**config.mk**
```make
export PLATFORM = asap7
export DESIGN_NAME = pll_lock_monitor
export DESIGN_NICKNAME = d
export VERILOG_FILES = /design/src/rtl/pll_lock_monitor_pkg.sv /design/src/rtl/pll_lock_monitor_ld_sync.sv /design/src/rtl/pll_lock_monitor.sv
export SDC_FILE = /design/constraint.sdc
export NUM_CORES = 1
export LEC_CHECK = 0
export BUFFER_PORTS_ARGS = -buffer_cell BUFx2_ASAP7_75t_R
export CAP_MARGIN = 20
export CORE_ASPECT_RATIO = 1.25
export CORE_MARGIN = 1
export CORE_UTILIZATION = 60
export CORNER = BC
export DETAILED_ROUTE_END_ITERATION = 10
export PLACE_DENSITY_LB_ADDON = 0.08
export SYNTH_ARGS = -nofsm -noshare
export SYNTH_HDL_FRONTEND = slang
export SYNTH_SLANG_ARGS = --single-unit
```
**constraint.sdc**
```tcl
# times in ps, capacitances in fF
create_clock -name in_clk -period 360 [get_ports in_clk]
set_input_delay 36 -clock in_clk [delete_from_list [all_inputs] [get_ports in_clk]]
set_output_delay 36 -clock in_clk [all_outputs]
set_load 0.5 [all_outputs]
```
**src/rtl/pll_lock_monitor_pkg.sv**
```systemverilog
// Shared definitions for the PLL lock monitor: FSM encoding, field widths
// and parameter defaults.
package pll_lock_monitor_pkg;

  localparam logic HIGH = 1'b1;
  localparam logic LOW  = 1'b0;

  localparam int unsigned DEF_LOCK_FILT = 16;
  localparam int unsigned DEF_LOSS_FILT = 8;
  localparam logic [23:0] DEF_TIMEOUT   = 24'd20000;
  localparam int unsigned DEF_MAX_RETRY = 3;

  localparam int TIMER_W = 24;
  localparam int FILT_W  = 8;
  localparam int RETRY_W = 2;

  typedef enum logic [2:0] {
    ST_REQ      = 3'd0,
    ST_WAIT_CFG = 3'd1,
    ST_ACQUIRE  = 3'd2,
    ST_LOCKED   = 3'd3,
    ST_FAULT    = 3'd4
  } state_t;

endpackage

```
**src/rtl/pll_lock_monitor_ld_sync.sv**
```systemverilog
// Two-flop synchroniser bringing the asynchronous lock-detect pin into the
// monitor clock domain.
module ld_sync (
  input  logic clk,
  input  logic rst_n,
  input  logic ld,
  output logic ld_s
);

  logic [1:0] sync_reg;

  always_ff @(posedge clk or negedge rst_n) begin
    if (!rst_n) begin
      sync_reg <= 2'b00;
    end else begin
      sync_reg <= {sync_reg[0], ld};
    end
  end

  assign ld_s = sync_reg[1];

endmodule

```
**src/rtl/pll_lock_monitor.sv**
```systemverilog
// Supervises synthesiser lock: requests reprogramming, filters the lock-detect
// pin, times out and retries acquisition, and flags loss of lock.
module pll_lock_monitor
  import pll_lock_monitor_pkg::*;
#(
  parameter int unsigned P_LOCK_FILT = DEF_LOCK_FILT,
  parameter int unsigned P_LOSS_FILT = DEF_LOSS_FILT,
  parameter logic [23:0] P_TIMEOUT   = DEF_TIMEOUT,
  parameter int unsigned P_MAX_RETRY = DEF_MAX_RETRY
) (
  input  logic        in_clk,
  input  logic        in_rst_n,
  input  logic        in_ld,
  input  logic        in_cfg_done,
  input  logic        in_rearm,
  input  logic        in_lol_clr,
  output logic        out_reinit,
  output logic        out_locked,
  output logic        out_fault,
  output logic        out_lol,
  output logic [23:0] out_lock_time,
  output logic [1:0]  out_retry_cnt
);

  localparam logic [FILT_W-1:0]  LOCK_FILT    = FILT_W'(P_LOCK_FILT);
  localparam logic [FILT_W-1:0]  LOSS_FILT    = FILT_W'(P_LOSS_FILT);
  localparam logic [RETRY_W-1:0] MAX_RETRY    = RETRY_W'(P_MAX_RETRY);
  localparam logic [TIMER_W-1:0] TIMEOUT_LAST = P_TIMEOUT - 24'd1;

  logic                ld_s;
  state_t              state_reg, state_next;
  logic [TIMER_W-1:0]  timer_reg, timer_next;
  logic [FILT_W-1:0]   filter_reg, filter_next, filt_inc;
  logic [RETRY_W-1:0]  retry_reg, retry_next;
  logic                lol_reg, lol_next;
  logic [TIMER_W-1:0]  lock_time_reg, lock_time_next;
  logic                reinit_reg, reinit_next;
  logic                locked_reg, locked_next;
  logic                fault_reg, fault_next;
  logic                timeout, lock_evt, loss_evt, retry_ok, acquiring;

  ld_sync u_ld_sync (
    .clk   (in_clk),
    .rst_n (in_rst_n),
    .ld    (in_ld),
    .ld_s  (ld_s)
  );

  // The filter count includes the current cycle, so "reaching" the threshold
  // is decided on the cycle that supplies the last qualifying sample.
  assign filt_inc  = filter_reg + 8'd1;
  assign acquiring = (state_reg == ST_WAIT_CFG) || (state_reg == ST_ACQUIRE);
  assign timeout   = acquiring && (timer_reg == TIMEOUT_LAST);
  assign lock_evt  = (state_reg == ST_ACQUIRE) && (ld_s == HIGH) && (filt_inc == LOCK_FILT);
  assign loss_evt  = (state_reg == ST_LOCKED) && (ld_s == LOW) && (filt_inc == LOSS_FILT) && !in_rearm;
  assign retry_ok  = (retry_reg < MAX_RETRY);

  always_ff @(posedge in_clk or negedge in_rst_n) begin
    if (!in_rst_n) begin
      state_reg <= ST_REQ;
    end else begin
      state_reg <= state_next;
    end
  end

  always_comb begin
    state_next = state_reg;
    if (in_rearm) begin
      state_next = ST_REQ;
    end else begin
      case (state_reg)
        ST_REQ:      state_next = ST_WAIT_CFG;
        ST_WAIT_CFG: begin
          if (timeout)          state_next = retry_ok ? ST_REQ : ST_FAULT;
          else if (in_cfg_done) state_next = ST_ACQUIRE;
        end
        ST_ACQUIRE: begin
          if (lock_evt)     state_next = ST_LOCKED;
          else if (timeout) state_next = retry_ok ? ST_REQ : ST_FAULT;
        end
        ST_LOCKED:   if (loss_evt) state_next = ST_REQ;
        ST_FAULT:    state_next = ST_FAULT;
        default:     state_next = ST_REQ;
      endcase
    end
  end

  // Reinit follows the REQ state by one cycle so reset never leaves a pulse.
  always_comb begin
    reinit_next = (state_reg == ST_REQ);
    locked_next = (state_next == ST_LOCKED);
    fault_next  = (state_reg == ST_FAULT);
  end

  always_comb begin
    timer_next     = timer_reg;
    filter_next    = '0;
    retry_next     = retry_reg;
    lol_next       = lol_reg;
    lock_time_next = lock_time_reg;

    case (state_reg)
      ST_REQ:      timer_next = '0;
      ST_WAIT_CFG: timer_next = timer_reg + 24'd1;
      ST_ACQUIRE: begin
        timer_next  = timer_reg + 24'd1;
        filter_next = ((ld_s == HIGH) && !lock_evt) ? filt_inc : '0;
      end
      ST_LOCKED:   filter_next = ((ld_s == LOW) && !loss_evt) ? filt_inc : '0;
      default:     filter_next = '0;
    endcase

    if (lock_evt && !in_rearm) lock_time_next = timer_reg + 24'd1;

    if (in_rearm || loss_evt)                  retry_next = '0;
    else if (acquiring && state_next == ST_REQ) retry_next = retry_reg + 2'd1;

    if (loss_evt)        lol_next = 1'b1;
    else if (in_lol_clr) lol_next = 1'b0;
  end

  always_ff @(posedge in_clk or negedge in_rst_n) begin
    if (!in_rst_n) begin
      timer_reg     <= '0;
      filter_reg    <= '0;
      retry_reg     <= '0;
      lol_reg       <= 1'b0;
      lock_time_reg <= '0;
      reinit_reg    <= 1'b0;
      locked_reg    <= 1'b0;
      fault_reg     <= 1'b0;
    end else begin
      timer_reg     <= timer_next;
      filter_reg    <= filter_next;
      retry_reg     <= retry_next;
      lol_reg       <= lol_next;
      lock_time_reg <= lock_time_next;
      reinit_reg    <= reinit_next;
      locked_reg    <= locked_next;
      fault_reg     <= fault_next;
    end
  end

  assign out_reinit    = reinit_reg;
  assign out_locked    = locked_reg;
  assign out_fault     = fault_reg;
  assign out_lol       = lol_reg;
  assign out_lock_time = lock_time_reg;
  assign out_retry_cnt = retry_reg;

endmodule

```
# Word-level counts from Yosys, hierarchy flattened
# Index checks and enable logic that the tools add are counted.
dict set report totals {
  elab_cells 60
  regBits 67
  in_bits 6
}
dict set report classes {
  bitwise 1
  magnitude_cmp 1
  reduce_logical 21
  eq_ne 8
  n_addsub 3
  n_mux 16
}
# op n
set ops {}
lappend ops {{$pmux W24 S2} 1}
lappend ops {{$add A24 B1 Y24 const B} 1}
lappend ops {{$eq A24 B15 Y1 const B} 1}
lappend ops {{$mux W3} 7}
lappend ops {{$mux W8} 2}
lappend ops {{$pmux W8 S2} 1}
lappend ops {{$pmux W3 S5} 1}
lappend ops {{$logic_and A1 B1 Y1} 10}
lappend ops {{$eq A3 B2 Y1 const B} 3}
lappend ops {{$add A8 B1 Y8 const B} 1}
lappend ops {{$eq A8 B4 Y1 const B} 1}
lappend ops {{$eq A8 B5 Y1 const B} 1}
lappend ops {{$logic_not A3 Y1} 2}
lappend ops {{$reduce_bool A2 Y1} 3}
lappend ops {{$mux W2} 2}
lappend ops {{$eq A3 B1 Y1 const B} 1}
lappend ops {{$eq A3 B3 Y1 const B} 1}
lappend ops {{$logic_not A1 Y1} 3}
lappend ops {{$add A2 B1 Y2 const B} 1}
lappend ops {{$logic_or A1 B1 Y1} 2}
lappend ops {{$lt A2 B2 Y1 const B} 1}
lappend ops {{$mux W1} 2}
lappend ops {{$reduce_or A2 Y1} 1}
lappend ops {{$not A1 Y1} 1}

# Longest topological paths before layout
# Gate-level depths: netlist of run 1.
dict set report logic_depth {
  ltp_word 11
  ltp_mapped 10
  ltp_nobuf 7
}

# Hierarchy
# Synthesis of run 1 repeated with hierarchy kept, for this count alone.
dict set report unflattened {
  hier_cells 383
  area_unflattened_um2 53.990
}
# mod n_inst area_per_inst_um2 cells_per_inst
set modules_own_cells {}
lappend modules_own_cells {pll_lock_monitor 1 53.042 378}
lappend modules_own_cells {ld_sync 1 0.948 5}

# Worst setup path before layout of run 1
# OpenSTA, ideal clock, no wires.
dict set report synth_path {
  path_type {flip-flop to flip-flop}
  startpoint {register timer_reg[1]}
  endpoint {register timer_reg[23]}
  stages_incl_launch_ff 11
  required_time_ps 354.3
  n_path_buf 3
  path_slack_ps 63.2
  arrival_time_ps 291.1
  setup_time_ps 5.7
  path_cell_list {DFFASRHQNx1 BUFx6f OR5x1 BUFx6f OR4x1 BUFx6f OR4x2 OR5x1 OR2x2 XNOR2x1 AO32x1}
}
dict set report synth_between {
  elab_chain_len 2
}
# item line_no
set synth_lines {}
lappend synth_lines {{start: declaration} pll_lock_monitor.sv:32} ;# logic [TIMER_W-1:0] timer_reg, timer_next;
lappend synth_lines {{start signal: assignment} pll_lock_monitor.sv:133} ;# timer_reg <= timer_next;
lappend synth_lines {{$add A24 B1 Y24} {pll_lock_monitor.sv:104, pll_lock_monitor.sv:106}}
lappend synth_lines {{$pmux W24 S2} pll_lock_monitor.sv:102} ;# case (state_reg)
# Every way passes these cells.
# A chain may end at the register's enable or synchronous reset.

# Final worst setup path of run 1
# Same ends and word-level chain as after synthesis.

==> metrics, run 1 <==
Syn Area/Cell 0.141 µm²; core footprint 86.4 µm²; hold path cells 3; Setup violations, final 0; Max VDD drop 2250 µV; register share of total power 0.424; vias per cell 6.65; internal power component 0.277 mW; post-route cell area 61.0 µm²; clock sink count 67; H-tree depth 3; DR WL/cell 1.70 µm; Worst R2R Path Depth 7; RePlAce Congestion 0.537; Unique masters post-synth 29; Worst EP required 400 ps; drc violations 0; Fin. Hold Viols 0; worst hold path type in2reg; number of max-cap violations 0; PnR Total Power 0.443 mW; Die H 12.6 µm; clock buffer depth 2; uppermost layer routed M5; Layout fillers 476; DR pass1 iterations 4; Crit. End Element flip-flop; Ports 36; Routed WL 944 µm; TNS Setup 0 ps; share of layout cells above drive strength 1 0.255; fmax 3240 MHz; placed cell area 59.8 µm²; RSZ-0062 raised after global routing false; vias in the first global route 3460; Final #Nets 483; cell area after synthesis 53.9 µm²; total vias in the final route 3692; Area Overhead vs Synth 13.3%; CTS clock-pin slew for the worst setup and hold paths 22 ps; status completed; Initial Utilization 0.623; Final ANT Viol Nets 0; DPL Wire Length 656 µm; Slew Limit Fails 0; clk root buf BUFx2; Resized Gates After CTS 0; largest net degree at the start of global routing 68; Buffers on Ports 35; first-pass GRT wire length 1.58 mm; Worst-Skew Late Latency 45 ps; post-layout util 0.706; skew final 3.05 ps; Clock power frac 0.326; Comb power frac 0.250; worst slew pin tran 215 ps; CP Max Fanout 9; CP arrival 349 ps; NetSw 0.166 mW; total global routing overflow 0; Leak Pwr 29.8 nW; Iteration-0 DRC Markers 66; total die area 132 µm²; wire length on M3 514 µm; num rows 38; routed length on M4 70 µm; Die X 10.5 µm; Num CTS Buffers 9; Diodes inserted 0; final period utilization 0.857; Syn Inst Count 383; CTS tree built; final worst hold slack 5.60 ps; CP Class reg2reg; sequential share of the synthesized area 0.471; synthesized flop and latch total 67; most frequent cells in the layout DFFASRHQNx1 (67), TIEHIx1 (67), INVx1 (53); PwrDens 7250 nW/µm²; M2 Routed Length 335 µm; GRT Util Overall 0.0907; switching share of power 0.375; Tmin final 308 ps; synth warn 1; slew margin rel. 0.328; CP Launch Type flip-flop
## layout make-up
type,count,area (µm²),share of cell area
flip-flops and latches,67,25.4,0.416
multi-input cells,237,24.0,0.393
repair buffers,42,3.12,0.0511
tie cells,67,2.93,0.0480
inverters,53,2.32,0.0380
well taps,76,2.22,0.0363
clock buffers,13,1.05,0.0172
## metal layers
metal / track usage / vias up
M7: 0 / -
M4: 0.0229 / 30
M2: 0.193 / 2091
M1: - / 1395
M6: 0 / 0
M5: 0.0293 / 0
M3: 0.198 / 176
## worst max-delay path: stages (launching register included)
cell,delay [ps]
DFFASRHQNx1,61
OR5x1,39
OR4x1,48
OR4x2,47
OR5x1,45
OR2x2,23
XNOR2x1,16
AO32x1,23
## cells by family after synthesis
family                    after synthesis  share of synthesized area
AOI/OAI and AO/OA                      98                      0.183
xor gates and xnor gates               15                     0.0449
buffers and inverters                  78                     0.0823
DFF                                    67                      0.471
other                                   1                   0.000812
and+or+nand+nor                       124                      0.217
## timing repair
action                    CTS  global route
hold endpoints to repair    2             0
hold buffers                3             0
setup buffers               0             0
## Yosys cell counts
master / n / area [µm²]
DFFASRHQNx1: 67 / 25.4
INVx1: 53 / 2.32
AO21x1: 48 / 4.20
AND3x1: 29 / 2.54
OAI21x1: 22 / 2.57
AND2x2: 21 / 1.84
BUFx2: 21 / 1.53
OA21x2: 20 / 2.04
NAND2x1: 19 / 1.66
OR3x1: 14 / 1.22
XNOR2x2: 9 / 1.44
OR2x2: 8 / 0.700
NOR2x1: 7 / 0.612
OR4x1: 6 / 0.612
AND4x1: 5 / 0.510
AND5x1: 5 / 0.583
XOR2x2: 5 / 0.802
BUFx6f: 4 / 0.583
NOR3x1: 4 / 0.642
AO32x1: 3 / 0.350
OR5x1: 3 / 0.350
NAND3x1: 2 / 0.321
OA211x2: 2 / 0.233
AO211x2: 1 / 0.233
AO22x1: 1 / 0.131
AOI21x1: 1 / 0.117
OR4x2: 1 / 0.117
TIEHIx1: 1 / 0.0437
XNOR2x1: 1 / 0.175
## metrics by stage
| stage | instances | worst slack [ps] |
|---|---|---|
| final | 555 | 51.6 |
| after global placement | 539 | 61.4 |
| after floorplan | 449 | 63.2 |
| after global routing | 555 | 43.0 |
| after CTS | 555 | 52.5 |
| after detailed placement | 539 | 56.8 |
## final timing paths
check	startpoint	endpoint	slack, ps
setup / recovery	timer_reg[1]	timer_reg[23]	52
hold reg to reg	u_ld_sync.sync_reg[0]	u_ld_sync.sync_reg[1]	32
hold / removal	in_lol_clr	out_lol	6
setup reg to reg	timer_reg[1]	timer_reg[23]	52
min in group asynchronous	in_rst_n	filter_reg[5]	34
max in group asynchronous	in_rst_n	out_lock_time[9]	284
## power by group through the flow
stage               Combinational (mW)  Sequential [mW]  Clock (mW)
finish                           0.111            0.188       0.144
global route                     0.116            0.188       0.154
CTS                              0.110            0.188       0.145
detailed placement               0.109            0.193           0
global placement                 0.108            0.193           0
floorplan                        0.107            0.187           0
(Power assumes the default switching activity.)
==> inputs of run 2 (changes only) <==
Settings changed: CORE_MARGIN 1 to 1.2.
==> run 2 against run 1 <==
Compared with the run above: worst hold slack got worse by 0.90 ps; largest cell class unchanged; register-to-register slack barely moved; cell count increased by 0.36%.
==> metrics, run 2 (same netlist as run 1, synthesis figures left out) <==
status completed; CP Launch Type flip-flop; Slew Limit Fails 0 (unchanged); Iteration-0 DRC Markers 99 (+50%); Resized Gates After CTS 0 (unchanged); clk root buf BUFx2; placed cell area 59.8 µm² (unchanged); Crit. End Element flip-flop; Num CTS Buffers 9 (unchanged); vias in the first global route 3423 (-1.1%); clock buffer depth 2 (unchanged); Tmin final 308 ps (-0.287 ps); CP Max Fanout 9 (unchanged); post-route cell area 61.7 µm² (+1.1%); Layout fillers 484 (+1.7%); final period utilization 0.856 (about the same); Worst EP required 401 ps (about the same); first-pass GRT wire length 1.59 mm (+0.57%); DPL Wire Length 660 µm (+0.50%); total die area 141 µm² (+7.1%); Area Overhead vs Synth 14.5%; CTS clock-pin slew for the worst setup and hold paths 23 ps (about the same); vias per cell 6.56 (-1.4%); postcts setup bufs 0 (unchanged); most frequent cells in the layout DFFASRHQNx1 (67), TIEHIx1 (67), INVx1 (53); PwrDens 8150 nW/µm² (+12%); Setup violations, final 0 (unchanged); total global routing overflow 0 (unchanged); CP arrival 349 ps (about the same); Final #Nets 483 (unchanged); Die X 10.9 µm (+3.8%); Buffers on Ports 35 (unchanged); routed length on M4 80 µm (+14%); drc violations 0 (unchanged); wire length on M3 497 µm (-3.3%); Routed WL 942 µm (-0.21%); H-tree depth 3 (unchanged); largest net degree at the start of global routing 68 (unchanged); Die H 13.0 µm (+3.2%); CTS tree built; Fin. Hold Viols 0 (unchanged); post-layout util 0.714 (+0.00776); Ports 36 (unchanged); uppermost layer routed M5; Diodes inserted 0 (unchanged); Initial Utilization 0.623 (unchanged); DR pass1 iterations 4 (unchanged); DR WL/cell 1.69 µm (-0.57%); Final ANT Viol Nets 0 (unchanged); Leak Pwr 30.4 nW (+2.3%); number of max-cap violations 0 (unchanged); CP Class reg2reg; RePlAce Congestion 0.548 (+1.9%); share of layout cells above drive strength 1 0.258 (+0.00310); num rows 38 (unchanged); total vias in the final route 3653 (-1.1%); RSZ-0062 raised after global routing false; TNS Setup 0 ps (unchanged); Worst-Skew Late Latency 45 ps (about the same); worst slew pin tran 221 ps (+5.83 ps); Max VDD drop 2800 µV (+25%); worst hold path type in2reg; clock sink count 67 (unchanged); core footprint 86.4 µm² (unchanged); skew final 3.46 ps (+0.403 ps); slew margin rel. 0.310 (-0.0182); GRT Util Overall 0.0856 (-0.00510); fmax 3250 MHz (about the same); M2 Routed Length 338 µm (+0.90%)
-- run 2: cell types whose count changed in the layout (fill, tap and decap cells not counted), sizes merged --
cell,delta
BUF,+2
-- run 2: what timing repair did --
action | CTS | global route
hold buffers | 3 | 0
endpoints found under the hold margin | 2 | 0
endpoints found under the setup margin | 0 | 0
-- run 2: stage by stage --
stage	setup WS, ps	power, mW	std cells	hold slack [ps]
4_1_cts	52.7	0.504	557	3.49
5_1_grt	44.5	0.519	557	1.09
6_report	51.9	0.503	557	4.70
3_5_place_dp	57.0	0.302	539	32.1
2_1_floorplan	63.2	0.294	449	19.1
3_3_place_gp	61.1	0.301	539	31.5
-- run 2: cell type report --
cell class                 instances  area (µm²)  area share
multi-input combinational        237        24.0       0.389
inverter                          53        2.32      0.0376
sequential                        67        25.4       0.412
tie                               67        2.93      0.0475
clock buffer                      15        1.72      0.0279
timing repair buffer              42        3.12      0.0506
tap                               76        2.22      0.0359
-- run 2: path summary, 6_finish.rpt --
check                                           start                     to  depth (start not counted)  slack [ps]
worst max-delay path                     timer_reg[1]          timer_reg[23]                          7          52
max in group asynchronous                    in_rst_n           timer_reg[3]                          1         282
worst max register to register           timer_reg[1]          timer_reg[23]                          7          52
min in group asynchronous                    in_rst_n          timer_reg[16]                          1          32
worst min register to register  u_ld_sync.sync_reg[0]  u_ld_sync.sync_reg[1]                          1          32
worst min-delay path                       in_lol_clr                out_lol                          3           5
-- run 2: power by group --
group	internal [mW]	switching, mW	leakage, nW
Combinational	0.0456	0.0644	22.3
Clock	0.111	0.0940	1.35
Sequential	0.175	0.0126	6.81
-- run 2: routing by layer --
layer | vias up | GRT usage
M1 | 1397 | -
M2 | 2036 | 0.179
M3 | 186 | 0.186
M4 | 34 | 0.0248
M5 | 0 | 0.0263
M6 | 0 | 0
M7 | - | 0
-- run 2: worst max-delay path: stages (launching register included) --
cell and delay [ps]:
DFFASRHQNx1 61, OR5x1 39, OR4x1 48, OR4x2 47, OR5x1 45, OR2x2 23, XNOR2x1 16, AO32x1 23
